**src/rtl/map_query_arbiter_pkg.sv**
```systemverilog
// Shared map definitions: tile codes, requester indices, arbiter states and the
// walkable-tile test used by the arbiter and by the player/monster movers.
package map_query_arbiter_pkg;

    localparam int TILE_W = 3;

    localparam logic [TILE_W-1:0] MAP_ROAD0  = 3'b000;
    localparam logic [TILE_W-1:0] MAP_ROAD1  = 3'b001;
    localparam logic [TILE_W-1:0] MAP_WALL   = 3'b010;
    localparam logic [TILE_W-1:0] MAP_STAIRS = 3'b011;

    localparam int REQ_PLAYER   = 0;
    localparam int REQ_MONSTER0 = 1;
    localparam int REQ_MONSTER1 = 2;
    localparam int REQ_MONSTER2 = 3;
    localparam int REQ_MONSTER3 = 4;

    typedef enum logic [1:0] {
        ST_IDLE = 2'd0,
        ST_READ = 2'd1,
        ST_WAIT = 2'd2,
        ST_RESP = 2'd3
    } arb_state_e;

    function automatic logic tile_walkable(input logic [TILE_W-1:0] tile);
        return (tile == MAP_ROAD0) || (tile == MAP_ROAD1) || (tile == MAP_STAIRS);
    endfunction

endpackage

```
**src/rtl/map_query_arbiter_if.sv**
```systemverilog
// Requester and map-port signals of the map query arbiter.
// slave = the arbiter; master = the movers plus the map ROM wrapper.
interface map_query_arbiter_if #(
    parameter int N_REQ   = 5,
    parameter int COORD_W = 10
);
    import map_query_arbiter_pkg::*;

    // Handshake: req is a level held by each requester; gnt is a one-cycle
    // pulse after which req_r/req_c may change; rsp_valid is a one-cycle pulse
    // marking rsp_type/rsp_walkable for exactly one requester.
    logic [N_REQ-1:0]         req;
    logic [N_REQ*COORD_W-1:0] req_r;
    logic [N_REQ*COORD_W-1:0] req_c;
    logic [N_REQ-1:0]         gnt;
    logic [N_REQ-1:0]         rsp_valid;
    logic [TILE_W-1:0]        rsp_type;
    logic                     rsp_walkable;
    logic [COORD_W-1:0]       map_r;
    logic [COORD_W-1:0]       map_c;
    logic                     map_rd_en;
    logic [TILE_W-1:0]        map_type;
    logic                     busy;

    modport slave (
        input  req, req_r, req_c, map_type,
        output gnt, rsp_valid, rsp_type, rsp_walkable, map_r, map_c, map_rd_en, busy
    );

    modport master (
        output req, req_r, req_c, map_type,
        input  gnt, rsp_valid, rsp_type, rsp_walkable, map_r, map_c, map_rd_en, busy
    );

endinterface

```
**src/rtl/map_query_arbiter_rr_pick.sv**
```systemverilog
// Combinational round-robin pick: first set request bit scanning from i_rr_ptr
// upward, wrapping at N_REQ.
module map_query_arbiter_rr_pick #(
    parameter int N_REQ = 5,
    parameter int IDX_W = 3
) (
    input  logic [N_REQ-1:0] i_req,
    input  logic [IDX_W-1:0] i_rr_ptr,
    output logic [IDX_W-1:0] o_winner,
    output logic             o_any_req
);

    logic [IDX_W:0]   w_sum;
    logic [IDX_W-1:0] w_idx;

    // Scan farthest-first so the candidate nearest the pointer is written last.
    always_comb begin
        o_winner  = '0;
        o_any_req = |i_req;
        w_sum     = '0;
        w_idx     = '0;
        for (int k = N_REQ - 1; k >= 0; k--) begin
            w_sum = {1'b0, i_rr_ptr} + (IDX_W+1)'(k);
            if (w_sum >= (IDX_W+1)'(N_REQ)) begin
                w_sum = w_sum - (IDX_W+1)'(N_REQ);
            end
            w_idx = w_sum[IDX_W-1:0];
            if (i_req[w_idx]) begin
                o_winner = w_idx;
            end
        end
    end

endmodule

```
**src/rtl/map_query_arbiter.sv**
```systemverilog
// Shares one map-lookup port between the player and four monsters: round-robin
// selection, one read per query, tile type and walkable flag to the winner only.
module map_query_arbiter
    import map_query_arbiter_pkg::*;
#(
    parameter int N_REQ   = 5,
    parameter int MAP_LAT = 1,
    parameter int COORD_W = 10
) (
    input  logic               clk_13,
    input  logic               rst,
    map_query_arbiter_if.slave bus,
    output arb_state_e         o_dbg_state
);

    localparam int         IDX_W    = (N_REQ > 1) ? $clog2(N_REQ) : 1;
    localparam logic [1:0] CNT_INIT = (MAP_LAT > 0) ? 2'(MAP_LAT - 1) : 2'd0;

    arb_state_e         r_state;
    logic [IDX_W-1:0]   r_sel;
    logic [IDX_W-1:0]   r_rr_ptr;
    logic [1:0]         r_cnt;
    logic [N_REQ-1:0]   r_gnt;
    logic [N_REQ-1:0]   r_rsp_valid;
    logic [TILE_W-1:0]  r_rsp_type;
    logic               r_rsp_walkable;
    logic [COORD_W-1:0] r_map_r;
    logic [COORD_W-1:0] r_map_c;
    logic               r_map_rd_en;
    logic               r_busy;

    logic [IDX_W-1:0]   w_win;
    logic               w_any;
    logic [N_REQ-1:0]   w_win_oh;
    logic [N_REQ-1:0]   w_sel_oh;

    map_query_arbiter_rr_pick #(
        .N_REQ (N_REQ),
        .IDX_W (IDX_W)
    ) u_rr_pick (
        .i_req     (bus.req),
        .i_rr_ptr  (r_rr_ptr),
        .o_winner  (w_win),
        .o_any_req (w_any)
    );

    assign w_win_oh = N_REQ'(1) << w_win;
    assign w_sel_oh = N_REQ'(1) << r_sel;

    always_ff @(posedge clk_13 or posedge rst) begin
        if (rst) begin
            r_state        <= ST_IDLE;
            r_sel          <= '0;
            r_rr_ptr       <= IDX_W'(REQ_PLAYER);
            r_cnt          <= '0;
            r_gnt          <= '0;
            r_rsp_valid    <= '0;
            r_rsp_type     <= '0;
            r_rsp_walkable <= 1'b0;
            r_map_r        <= '0;
            r_map_c        <= '0;
            r_map_rd_en    <= 1'b0;
            r_busy         <= 1'b0;
        end else begin
            case (r_state)
                ST_IDLE: begin
                    if (w_any) begin
                        r_sel       <= w_win;
                        r_map_r     <= bus.req_r[w_win*COORD_W +: COORD_W];
                        r_map_c     <= bus.req_c[w_win*COORD_W +: COORD_W];
                        r_gnt       <= w_win_oh;
                        r_map_rd_en <= 1'b1;
                        r_busy      <= 1'b1;
                        r_state     <= ST_READ;
                    end
                end
                ST_READ: begin
                    r_gnt       <= '0;
                    r_map_rd_en <= 1'b0;
                    // A zero-latency map answers in the same cycle as the strobe.
                    if (MAP_LAT == 0) begin
                        r_rsp_type     <= bus.map_type;
                        r_rsp_walkable <= tile_walkable(bus.map_type);
                        r_rsp_valid    <= w_sel_oh;
                        r_state        <= ST_RESP;
                    end else begin
                        r_cnt   <= CNT_INIT;
                        r_state <= ST_WAIT;
                    end
                end
                ST_WAIT: begin
                    if (r_cnt != 2'd0) begin
                        r_cnt <= r_cnt - 2'd1;
                    end else begin
                        r_rsp_type     <= bus.map_type;
                        r_rsp_walkable <= tile_walkable(bus.map_type);
                        r_rsp_valid    <= w_sel_oh;
                        r_state        <= ST_RESP;
                    end
                end
                ST_RESP: begin
                    r_rsp_valid <= '0;
                    r_rr_ptr    <= (r_sel == IDX_W'(N_REQ - 1)) ? '0 : r_sel + 1'b1;
                    r_busy      <= 1'b0;
                    r_state     <= ST_IDLE;
                end
                default: begin
                    r_state <= ST_IDLE;
                end
            endcase
        end
    end

    assign bus.gnt          = r_gnt;
    assign bus.rsp_valid    = r_rsp_valid;
    assign bus.rsp_type     = r_rsp_type;
    assign bus.rsp_walkable = r_rsp_walkable;
    assign bus.map_r        = r_map_r;
    assign bus.map_c        = r_map_c;
    assign bus.map_rd_en    = r_map_rd_en;
    assign bus.busy         = r_busy;
    assign o_dbg_state      = r_state;

endmodule

```
**src/flat_wrapper.sv**
```systemverilog
// flat-port wrapper written by rule: the top's interface ports become plain ports
module map_query_arbiter_flat import map_query_arbiter_pkg::*;
#(
    parameter int N_REQ   = 5,
    parameter int MAP_LAT = 1,
    parameter int COORD_W = 10
)
  (clk_13, rst, o_dbg_state, bus_req, bus_req_r, bus_req_c, bus_map_type, bus_gnt, bus_rsp_valid, bus_rsp_type, bus_rsp_walkable, bus_map_r, bus_map_c, bus_map_rd_en, bus_busy);
  map_query_arbiter_if #(.N_REQ(N_REQ), .COORD_W(COORD_W)) bus_i ();
  input  logic clk_13;
  input  logic rst;
  output arb_state_e o_dbg_state;
  input wire logic [$bits(bus_i.req)-1:0] bus_req;
  input wire logic [$bits(bus_i.req_r)-1:0] bus_req_r;
  input wire logic [$bits(bus_i.req_c)-1:0] bus_req_c;
  input wire logic [$bits(bus_i.map_type)-1:0] bus_map_type;
  output wire logic [$bits(bus_i.gnt)-1:0] bus_gnt;
  output wire logic [$bits(bus_i.rsp_valid)-1:0] bus_rsp_valid;
  output wire logic [$bits(bus_i.rsp_type)-1:0] bus_rsp_type;
  output wire logic [$bits(bus_i.rsp_walkable)-1:0] bus_rsp_walkable;
  output wire logic [$bits(bus_i.map_r)-1:0] bus_map_r;
  output wire logic [$bits(bus_i.map_c)-1:0] bus_map_c;
  output wire logic [$bits(bus_i.map_rd_en)-1:0] bus_map_rd_en;
  output wire logic [$bits(bus_i.busy)-1:0] bus_busy;
  assign bus_i.req = bus_req;
  assign bus_i.req_r = bus_req_r;
  assign bus_i.req_c = bus_req_c;
  assign bus_i.map_type = bus_map_type;
  assign bus_gnt = bus_i.gnt;
  assign bus_rsp_valid = bus_i.rsp_valid;
  assign bus_rsp_type = bus_i.rsp_type;
  assign bus_rsp_walkable = bus_i.rsp_walkable;
  assign bus_map_r = bus_i.map_r;
  assign bus_map_c = bus_i.map_c;
  assign bus_map_rd_en = bus_i.map_rd_en;
  assign bus_busy = bus_i.busy;
  map_query_arbiter #(.N_REQ(N_REQ), .MAP_LAT(MAP_LAT), .COORD_W(COORD_W)) u_core (.clk_13(clk_13), .rst(rst), .bus(bus_i), .o_dbg_state(o_dbg_state));
endmodule
```
**config.mk**
```make
export PLATFORM = ihp-sg13g2
export DESIGN_NAME = map_query_arbiter_flat
export DESIGN_NICKNAME = d
export VERILOG_FILES = /design/src/rtl/map_query_arbiter_pkg.sv /design/src/rtl/map_query_arbiter_if.sv /design/src/rtl/map_query_arbiter_rr_pick.sv /design/src/rtl/map_query_arbiter.sv /design/src/flat_wrapper.sv
export SDC_FILE = /design/constraint.sdc
export NUM_CORES = 1
export LEC_CHECK = 0
export BUFFER_PORTS_ARGS = -buffer_cell sg13g2_buf_2
export CORE_MARGIN = 22
export CORE_UTILIZATION = 55
export CTS_CLUSTER_DIAMETER = 30
export DETAILED_ROUTE_END_ITERATION = 8
export GPL_TIMING_DRIVEN = 0
export PLACE_DENSITY = 0.87
export SLEW_MARGIN = 20
export SYNTH_ARGS = -nofsm -noshare
export SYNTH_HDL_FRONTEND = slang
export SYNTH_SLANG_ARGS = --single-unit
```
**constraint.sdc**
```tcl
create_clock -name clk_13 -period 2.6 [get_ports clk_13]
set_input_delay 0.13 -clock clk_13 [delete_from_list [all_inputs] [get_ports clk_13]]
set_output_delay 0.13 -clock clk_13 [all_outputs]
set_load 0.02 [all_outputs]
```
==> results of run 1 <==
==> through the flow <==
stage / cells / total power [uW] / hold slack [ns] / utilization
final: 555 / 4900 / 0.0674 / 0.705
after global placement: 513 / 4400 / 0.275 / 0.672
after detailed placement: 543 / 4560 / 0.278 / 0.691
after CTS: 554 / 4880 / 0.0500 / 0.704
after floorplan: 370 / 3770 / 0.229 / -
after global routing: 555 / 5130 / 0.0558 / 0.705
==> sequential cells by signal, summed over array words and instances (netlist names) <==
register	flops
u_core.r_sel	3
u_core.bus.busy	1
u_core.r_cnt	2
u_core.bus.gnt	5
u_core.o_dbg_state	2
u_core.bus.map_r	10
u_core.bus.rsp_walkable	1
u_core.r_rr_ptr	3
u_core.bus.map_c	10
u_core.bus.rsp_valid	5
u_core.bus.map_rd_en	1
u_core.bus.rsp_type	3
==> final timing paths <==
check	depth (start not counted)	slack (ns)	start	endpoint
setup reg to reg	14	0.17	u_core.r_rr_ptr[1]$_DFFE_PP0P_	u_core.bus.map_r[7]$_DFFE_PP0P_
min in group asynchronous	3	0.30	rst	u_core.bus.map_r[7]$_DFFE_PP0P_
setup / recovery	14	0.17	u_core.r_rr_ptr[1]$_DFFE_PP0P_	u_core.bus.map_r[7]$_DFFE_PP0P_
max in group asynchronous	5	1.74	rst	u_core.bus.gnt[4]$_DFFE_PP0P_
hold / removal	3	0.07	bus_req_c[17]	u_core.bus.map_c[7]$_DFFE_PP0P_
hold reg to reg	2	0.29	u_core.bus.rsp_valid[4]$_DFFE_PP0P_	u_core.bus.rsp_valid[4]$_DFFE_PP0P_
==> cell families (layout without fill, tap and decap cells) <==
kind of cell	count (synthesis)	after routing	synth area share
flops	46	46	0.357
buf+inv	54	239	0.0985
mux	57	57	0.212
compound gates	75	75	0.136
xor+xnor	2	2	0.00460
simple gates	136	136	0.192
==> final cells by class <==
type                    count  area (um^2)
multi-input cells         270         3440
fillers                   520         3340
flip-flops and latches     46         2250
repair buffers            174         1530
plain buffers              38          535
clock buffers               9          131
inverters                  16         87.1
clock inverters             2         10.9
==> worst max-delay path: cells and delay by family (launching register included) <==
family / cells / cell delay, ns
buffers and inverters: 7 / 1.05
multiplexers: 2 / 0.40
AND/OR/NAND/NOR: 2 / 0.26
AO/OA/AOI/OAI: 3 / 0.35
flip-flops: 1 / 0.24
==> Yosys cell counts (12+ instances only) <==
master	count	area, um^2
mux2_1	38	689
a21oi_1	16	145
o21ai_1	18	163
nor3_1	12	109
nand3_1	14	127
dfrbpq_1	46	2250
nor2_1	25	181
mux4_1	15	572
inv_1	16	87.1
buf_1	13	94.3
a221oi_1	23	334
nand2_1	28	203
==> what timing repair did <==
action,CTS,global route
endpoints found under the setup margin,0,7
setup buffers,0,1
hold endpoints to repair,0,0
gates resized for setup,0,4
hold buffers,0,0
==> routing by layer <==
layer,up-vias,track usage,part of all wire
Metal1,1775,-,-
Metal3,153,0.160,0.46
Metal4,2,0,0.048
Metal2,1714,0.261,0.49
Metal5,-,0,0.00056
==> power by group <==
group	switching [uW]	total, uW	internal, uW
combinational	1500	3110	1610
sequential	98.9	1500	1400
clock	162	291	130
total	1760	4900	3150
==> metrics, run 1 <==
Die H=151 um; Final Hold Fails=0; Worst-path clk slew=about 0.05 ns; ANT nets after route=0; total number of vias=3644; CTS max path bufs=2; cell area after layout=about 8000 um^2; Initial Utilization=0.558; area of the die=22900 um^2; first-pass GRT wire length=about 26 mm; final count of negative-setup-slack endpoints=0; crit path cell chain=buf_8, buf_1, buf_4, buf_1, nor2b_2, a22oi_1, and4_1, a221oi_1, a221oi_1, buf_4, buf_4, buf_2, mux4_1, mux2_1; Tot GR Track Use=0.102; Inserted Diodes=0; worst vdd ir=6.81 mV; most common cell after layout, fill and taps aside=buf_2; final worst path period share=0.936; power per cell area=between 600 and 700 nW/um^2; GPL Wtd Cong=approximately 0.53; H-tree depth=3; crit path max fanout=8; Rel. slew slack=0.874; # DRC=0; CTS tree=built; WL/cell=32.2 um; Final min period=between 2 and 2.5 ns; total global routing overflow=0; dpl ws=0.0993 ns; leakage=between 0.2 and 0.3 uW; Final HPWL DP=roughly 15 mm; vias per inst=around 6.6; P&R area growth vs syn=26.5%; Syn Area/Cell=17.1 um^2; Metal3 WL=8.23 mm; worst path arrival time=about 2.6 ns; CP Launch Type=flip-flop; tap cells=0; Cell Area, Synth=roughly 6300 um^2; most frequent cells in the layout=154 x buf_2, 46 x dfrbpq_1, 40 x buf_1, 38 x mux2_1, 28 x nand2_1; share of cells above drive strength 1=0.351; initial antenna violation count=0; CTS Buf Count=9; hold crit path type=primary input to flip-flop; Max-cap violations=0; count of input and output buffers=between 100 and 150; Syn Inst Count=370; post-synthesis register bit count=46; fin worst setup slack=about 0.17 ns; Clock Tree Root=buf_4; warnings from Yosys=1; outcome=finished, final reports clean; I/O Pins=approximately 150; Rows=28; Placeable Area=approximately 11000 um^2; Synth cell types=38; drt total wl=roughly 18 mm; wl on Metal2=8.74 mm; clk_skew=approximately 0.0042 ns; Seq/Total Area, Yosys=0.357; drt first-iter violations=~310; WL Metal4=between 800 and 900 um; 1st-pass router iterations=4; placed cell areas=between 7000 and 8000 um^2; vias in the first global route=about 3600; max-fanout violation count=0; setup TNS=0 ns; syn nets=480; Layout Nets=between 600 and 700; most used cell, CP=buf_4; largest net degree at the start of global routing=9; Clk Latency, worst-skew pair=around 0.23 ns; Slowest Stage Delay on Critical Path=around 0.27 ns; RSZ-0062 raised after global routing=no; Required @ worst endpoint=2.71 ns; clk sink count=46; Worst Max-Slew Pin Slew=0.315 ns; Slew Limit Fails=0; prevailing post-synth register cell=dfrbpq_1; Critical-path top delay cell=mux4_1; Max Fclk=a little over 400 MHz; Die Width=about 150 um; critical path endpoint category=flip-flop; critical path class=flip-flop to flip-flop
Note: power is estimated with default switching activity, not from simulation.
==> run 2, diff against run 1 <==
--- a/config.mk
+++ b/config.mk
@@ -12,6 +12,7 @@
 export DETAILED_ROUTE_END_ITERATION = 8
 export GPL_TIMING_DRIVEN = 0
 export PLACE_DENSITY = 0.87
+export RECOVER_POWER = 25
 export SLEW_MARGIN = 20
 export SYNTH_ARGS = -nofsm -noshare
 export SYNTH_HDL_FRONTEND = slang
==> run 2 against run 1 <==
  * Cell count unchanged
  * Clock power hardly changed
  * Worst hold slack about the same
  * Non-clock buffer count is the same
  * Core utilization fell by 0.096 points
  * Via count rose by 0.44%
  * Combinational power barely moved
  * Sequential power hardly changed
  * Maximum frequency decreased by 0.18%
  * Die area unchanged
  * Register-to-register slack barely moved
  * Power is essentially flat
  * Largest power group unchanged
==> metrics, run 2 (synthesized netlist as in run 1, its figures left out) <==
outcome=finished, final reports clean (unchanged); crit path max fanout=8 (unchanged); Layout Nets=665 (unchanged); P&R area growth vs syn=26.3% (was 26.5%); vias per inst=6.59 (was 6.57); share of cells above drive strength 1=0.341 (was 0.351); CTS Buf Count=9 (unchanged); area of the die=22900 um^2 (unchanged); setup TNS=0 ns (unchanged); worst path arrival time=2.55 ns (about the same); most frequent cells in the layout=148 x buf_2, 46 x buf_1, 46 x dfrbpq_1, 38 x mux2_1, 28 x nand2_1 (was 154 x buf_2, 46 x dfrbpq_1, 40 x buf_1, 38 x mux2_1, 28 x nand2_1); 1st-pass router iterations=4 (unchanged); # DRC=0 (unchanged); hold slack=0.0672 ns (was 0.0674 ns); Max Fclk=410 MHz (was 411 MHz); power per cell area=614 nW/um^2 (about the same); Inst Count DP=543 (unchanged); drt first-iter violations=325 (was 305); Tot Pwr=4900 uW (about the same); Final HPWL DP=15.0 mm (unchanged); Rel. slew slack=0.874 (about the same); final worst path period share=0.938 (was 0.936); # fillers=522 (was 520); tap cells=0 (unchanged); Rows=28 (unchanged); Slowest Stage Delay on Critical Path=0.27 ns (about the same); critical path endpoint category=flip-flop (unchanged); final count of negative-setup-slack endpoints=0 (unchanged); Crit path max-delay family=compound AO/OA/AOI/OAI gates (was buffers and inverters); Placeable Area=11300 um^2 (unchanged); WL/cell=32.2 um (about the same); Final min period=2.44 ns (was 2.43 ns); Worst Path Buf+Inv=5 (was 7); crit path cell chain=buf_8, buf_1, mux2_2, o21ai_1, o21ai_1, a221oi_1, a21o_2, and2_2, buf_8, buf_16, buf_2, mux4_1, mux2_1 (was buf_8, buf_1, buf_4, buf_1, nor2b_2, a22oi_1, and4_1, a221oi_1, a221oi_1, buf_4, buf_4, buf_2, mux4_1, mux2_1); Tot GR Track Use=0.102 (unchanged); ANT nets after route=0 (unchanged); count of input and output buffers=143 (unchanged); cell depth of the worst setup path=13 (was 14); Metal3 WL=8.21 mm (was 8.23 mm); hold depth=3 (unchanged); initial antenna violation count=0 (unchanged); I/O Pins=148 (unchanged); clk_skew=0.00440 ns (was 0.00422 ns); wl on Metal2=8.74 mm (about the same); leakage=0.271 uW (about the same); total number of vias=3660 (was 3644); Inserted Diodes=0 (unchanged); largest net degree at the start of global routing=9 (unchanged); first-pass GRT wire length=25.6 mm (unchanged); Die H=151 um (unchanged); max-fanout violation count=0 (unchanged); hold crit path type=primary input to flip-flop (unchanged); Critical-path top delay cell=mux4_1 (unchanged); worst vdd ir=6.82 mV (was 6.81 mV); Finished Layout Cells=555 (unchanged); RSZ-0062 raised after global routing=no (unchanged); Clock Tree Root=buf_4 (unchanged); Clk Latency, worst-skew pair=0.23 ns (about the same); total global routing overflow=0 (unchanged); GPL Wtd Cong=0.529 (unchanged); Die Width=151 um (unchanged); WL Metal4=895 um (was 865 um); drt total wl=17.9 mm (was 17.8 mm); Worst-path clk slew=0.05 ns (about the same); vias in the first global route=3557 (unchanged); Hold Buf Count CTS=0 (unchanged); Slew Limit Fails=0 (unchanged); cell area after layout=7980 um^2 (was 7990 um^2); Required @ worst endpoint=2.71 ns (about the same); Worst Max-Slew Pin Slew=0.317 ns (was 0.315 ns); critical path class=flip-flop to flip-flop (unchanged); placed cell areas=7830 um^2 (unchanged); Register-to-Register Path Depth=13 (was 14); CTS tree=built (unchanged); reg2reg setup slack=0.16 ns (was 0.17 ns); H-tree depth=3 (unchanged); clk sink count=46 (unchanged); Final Hold Fails=0 (unchanged); CTS max path bufs=2 (unchanged); CP Launch Type=flip-flop (unchanged); Max-cap violations=0 (unchanged); most common cell after layout, fill and taps aside=buf_2 (unchanged); Initial Utilization=0.558 (unchanged)
run 2: cell count changes in the layout (fill, tap and decap cells not counted):
| cell | change |
|---|---|
| buf_2 | -6 |
| buf_1 | +6 |
run 2: layer usage:
layer | track usage | vias to the layer above | part of all wire
Metal3 | 0.160 | 154 | 0.46
Metal5 | 0 | - | 0.00090
Metal4 | 0 | 4 | 0.050
Metal1 | - | 1776 | -
Metal2 | 0.261 | 1726 | 0.49
run 2: worst register-to-register path: cells and delay by family, from the launching register on:
family / cells / stage delay, ns
flops: 1 / 0.25
simple gates: 1 / 0.12
mux: 3 / 0.67
buf+inv: 5 / 0.58
compound gates: 4 / 0.70
run 2: cell type report:
cell class | count | area (um^2) | area share
multi-input combinational | 270 | 3440 | 0.431
sequential | 46 | 2250 | 0.282
timing repair buffer | 174 | 1520 | 0.190
buffer | 38 | 535 | 0.0671
clock buffer | 9 | 131 | 0.0164
inverter | 16 | 87.1 | 0.0109
clock inverter | 2 | 10.9 | 0.00136
run 2: power breakdown:
group / internal (uW) / switching [uW] / total (uW)
clock: 130 / 160 / 290
combinational: 1610 / 1500 / 3110
sequential: 1400 / 99.0 / 1500
total: 3140 / 1760 / 4900
run 2: path summary, 6_finish.rpt:
path                                                     start                             endpoint
setup / recovery                u_core.r_rr_ptr[1]$_DFFE_PP0P_      u_core.bus.map_r[9]$_DFFE_PP0P_
hold / removal                                   bus_req_c[17]      u_core.bus.map_c[7]$_DFFE_PP0P_
setup reg to reg                u_core.r_rr_ptr[1]$_DFFE_PP0P_      u_core.bus.map_r[9]$_DFFE_PP0P_
hold reg to reg            u_core.bus.rsp_valid[4]$_DFFE_PP0P_  u_core.bus.rsp_valid[4]$_DFFE_PP0P_
max in group asynchronous                                  rst        u_core.bus.gnt[4]$_DFFE_PP0P_
min in group asynchronous                                  rst      u_core.bus.map_r[7]$_DFFE_PP0P_
run 2: repair_timing:
action,4_1_cts,5_1_grt
gates resized for setup,0,4
setup buffers,0,1
setup endpoints to repair,0,7
hold endpoints to repair,0,0
run 2: through the flow:
step	worst slack (ns)	util
6_report	0.161	0.704
4_1_cts	0.0554	0.704
5_1_grt	0.0414	0.704
3_3_place_gp	0.678	0.672
2_1_floorplan	0.854	-
3_5_place_dp	0.0993	0.691
==> run 3, diff against run 2 <==
--- a/config.mk
+++ b/config.mk
@@ -7,13 +7,14 @@
 export LEC_CHECK = 0
 export BUFFER_PORTS_ARGS = -buffer_cell sg13g2_buf_2
 export CORE_MARGIN = 22
-export CORE_UTILIZATION = 55
+export CORE_UTILIZATION = 47
 export CTS_CLUSTER_DIAMETER = 30
 export DETAILED_ROUTE_END_ITERATION = 8
 export GPL_TIMING_DRIVEN = 0
-export PLACE_DENSITY = 0.87
+export PLACE_DENSITY = 0.79
 export RECOVER_POWER = 25
 export SLEW_MARGIN = 20
 export SYNTH_ARGS = -nofsm -noshare
 export SYNTH_HDL_FRONTEND = slang
 export SYNTH_SLANG_ARGS = --single-unit
+export TNS_END_PERCENT = 50
==> constraint.sdc (replaced) <==
create_clock -name clk_13 -period 2 [get_ports clk_13]
set_input_delay 0.1 -clock clk_13 [delete_from_list [all_inputs] [get_ports clk_13]]
set_output_delay 0.1 -clock clk_13 [all_outputs]
set_load 0.02 [all_outputs]
==> run 3 against run 2 <==
  * The flow now finishes with violations (negative setup slack)
  * First-iteration DRC count is 14% higher
  * Maximum frequency is 22% higher
  * Via count is 9.8% higher
  * Routed wire length is 9.9% higher
  * Core utilization is 2.4 points lower
  * Sequential share of layout area is 3.0 points lower
  * Register-to-register slack worse by 0.17 ns
  * Critical path depth is 1 higher
  * Power is 51% higher
  * Die area is 12% higher
  * Combinational power is 64% higher
  * Final area is 12% higher
  * Largest power group unchanged
==> metrics, run 3 (synthesized netlist as in run 1, its figures left out) <==
Comb pwr share=0.686 (was 0.634); cell depth of the worst setup path=14 (was 13); vias in the first global route=3828 (was 3557); Initial Utilization=0.482 (was 0.558); I/O Pins=148 (unchanged); clk sink count=46 (unchanged); P&R area growth vs syn=41.3% (was 26.3%); H-tree depth=3 (unchanged); crit path launch=u_core.r_rr_ptr[0]$_DFFE_PP0P_ (was u_core.r_rr_ptr[1]$_DFFE_PP0P_); Worst Path Buf+Inv=6 (was 5); # fillers=622 (was 522); Slew Limit Fails=0 (unchanged); Max-cap violations=0 (unchanged); total number of vias=4017 (was 3660); most common cell after layout, fill and taps aside=buf_2 (unchanged); area of the die=25600 um^2 (was 22900 um^2); Layout Nets=734 (was 665); wl on Metal2=9.59 mm (was 8.74 mm); Setup crit end=u_core.bus.map_r[9]$_DFFE_PP0P_ (unchanged); max-fanout violation count=0 (unchanged); critical path class=flip-flop to flip-flop (unchanged); drt first-iter violations=369 (was 325); tap cells=0 (unchanged); CTS Buf Count=9 (unchanged); internal power=4840 uW (was 3140 uW); most frequent cells in the layout=141 x buf_2, 107 x buf_1, 44 x dfrbpq_1, 38 x mux2_1, 27 x nand2_1 (was 148 x buf_2, 46 x buf_1, 46 x dfrbpq_1, 38 x mux2_1, 28 x nand2_1); clk_skew=0.00694 ns (was 0.00440 ns); Worst Max-Slew Pin Slew=0.252 ns (was 0.317 ns); Placeable Area=13100 um^2 (was 11300 um^2); 1st-pass router iterations=4 (unchanged); Worst-path clk slew=0.05 ns (about the same); power per cell area=831 nW/um^2 (was 614 nW/um^2); WL/cell=31.5 um (was 32.2 um); part of the power in registers=0.263 (was 0.307); largest net degree at the start of global routing=9 (unchanged); worst path arrival time=2.12 ns (was 2.55 ns); initial antenna violation count=0 (unchanged); Slowest Stage Delay on Critical Path=0.20 ns (was 0.27 ns); critical path endpoint category=flip-flop (unchanged); Die H=160 um (was 151 um); Rel. slew slack=0.899 (was 0.874); first-pass GRT wire length=27.6 mm (was 25.6 mm); CTS max path bufs=2 (unchanged); count of input and output buffers=143 (unchanged); Critical-path top delay cell=dfrbpq_2 (was mux4_1); Critical R2R Capture=u_core.bus.map_r[9]$_DFFE_PP0P_ (unchanged); setup TNS=-0.00654 ns (was 0 ns); hold slack=0.0365 ns (was 0.0672 ns); Crit path max-delay family=multiplexers (was compound AO/OA/AOI/OAI gates); fin worst setup slack=-0.00654 ns (was 0.161 ns); Rows=30 (was 28); most used cell, CP=buf_16; crit path max fanout=8 (unchanged); uppermost routed layer=Metal4 (was Metal5); Psw=2580 uW (was 1760 uW); leakage=0.338 uW (was 0.271 uW); drt total wl=19.6 mm (was 17.9 mm); outcome=complete, but fails checks (was finished, final reports clean); Final Hold Fails=0 (unchanged); Tot GR Track Use=0.0951 (was 0.102); Max Fclk=498 MHz (was 410 MHz); Final HPWL DP=15.0 mm (about the same); GPL Wtd Cong=0.633 (was 0.529); failing checks=negative setup slack; vias per inst=6.44 (was 6.59); RSZ-0062 raised after global routing=yes (was no); Final min period=2.01 ns (was 2.44 ns); reg2reg setup slack=-0.007 ns (was 0.16 ns); worst vdd ir=10.8 mV (was 6.82 mV); Required @ worst endpoint=2.11 ns (was 2.71 ns); final count of negative-setup-slack endpoints=1 (was 0); final worst path period share=1.00 (was 0.938); Metal3 WL=8.97 mm (was 8.21 mm); share of cells above drive strength 1=0.335 (was 0.341); CP Launch Type=flip-flop (unchanged); Clock Tree Root=buf_4 (unchanged); WL Metal4=1.07 mm (was 895 um); CTS tree=built (unchanged); Clk Latency, worst-skew pair=0.23 ns (about the same); Register-to-Register Path Depth=14 (was 13); Inserted Diodes=0 (unchanged); # DRC=0 (unchanged); clock power share=0.051 (was 0.059); crit path cell chain=buf_8, buf_16, nor2b_2, a221oi_1, buf_1, and3_2, mux2_2, mux2_2, and2_2, buf_8, buf_16, buf_16, mux4_1, mux2_1 (was buf_8, buf_1, mux2_2, o21ai_1, o21ai_1, a221oi_1, a21o_2, and2_2, buf_8, buf_16, buf_2, mux4_1, mux2_1); Die Width=160 um (was 151 um); hold crit path type=primary input to flip-flop (unchanged); worst r2r src=u_core.r_rr_ptr[0]$_DFFE_PP0P_ (was u_core.r_rr_ptr[1]$_DFFE_PP0P_); total global routing overflow=0 (unchanged); ANT nets after route=0 (unchanged); Switching Share=0.348 (was 0.359)
-- run 3: metal layers --
layer | track usage | up-vias
Metal1 | - | 1908
Metal2 | 0.227 | 1908
Metal3 | 0.158 | 201
Metal4 | 0.00390 | 0
Metal5 | 0 | -
-- run 3: per-stage QoR --
step | std cells | util | worst slack (ns) | instance area [um^2] | total power (uW)
after global placement | 513 | 0.580 | 0.0563 | 7620 | 5740
after global routing | 624 | 0.680 | -0.126 | 8930 | 7780
after floorplan | 370 | - | 0.254 | 6320 | 4910
final | 624 | 0.680 | -0.00654 | 8930 | 7420
after CTS | 589 | 0.643 | 0.000721 | 8430 | 6800
after detailed placement | 542 | 0.597 | -0.561 | 7830 | 5950
-- run 3: worst min-delay path: stages --
cell	delay, ns
buf_2	0.06
nand3_1	0.04
o21ai_1	0.04
-- run 3: power by group through the flow --
stage	logic, uW	registers (uW)	clock network (uW)
2_1_floorplan	2770	2140	0
3_3_place_gp	3790	1960	0
5_1_grt	5390	1970	411
6_report	5090	1950	376
3_5_place_dp	3990	1960	0
4_1_cts	4480	1950	375
-- run 3: timing repair --
| item | in CTS | in global routing |
|---|---|---|
| hold endpoints to repair | 0 | 0 |
| endpoints found under the setup margin | 25 | 26 |
| gates resized for setup | 37 | 27 |
| setup buffers | 37 | 42 |
| pin swaps | 24 | 35 |
| hold buffers | 0 | 0 |
-- run 3: layout make-up --
type	count	area [um^2]	share of cell area
clock inverters	2	10.9	0.00122
flip-flops and latches	46	2260	0.253
repair buffers	245	2380	0.266
multi-input cells	270	3480	0.390
clock buffers	9	131	0.0146
plain buffers	36	582	0.0653
inverters	16	88.9	0.00996
-- run 3: how the worst min path moves through the flow --
stage | startpoint | end | cells past startpoint
6_report | bus_req_r[16] | u_core.bus.map_r[6]$_DFFE_PP0P_ | 3
5_1_grt | bus_req_r[16] | u_core.bus.map_r[6]$_DFFE_PP0P_ | 3
4_1_cts | bus_req_r[16] | u_core.bus.map_r[6]$_DFFE_PP0P_ | 3
3_5_place_dp | bus_req_r[16] | u_core.bus.map_r[6]$_DFFE_PP0P_ | 3
3_3_place_gp | bus_req_r[16] | u_core.bus.map_r[6]$_DFFE_PP0P_ | 3
2_1_floorplan | bus_req_c[17] | u_core.bus.map_c[7]$_DFFE_PP0P_ | 2
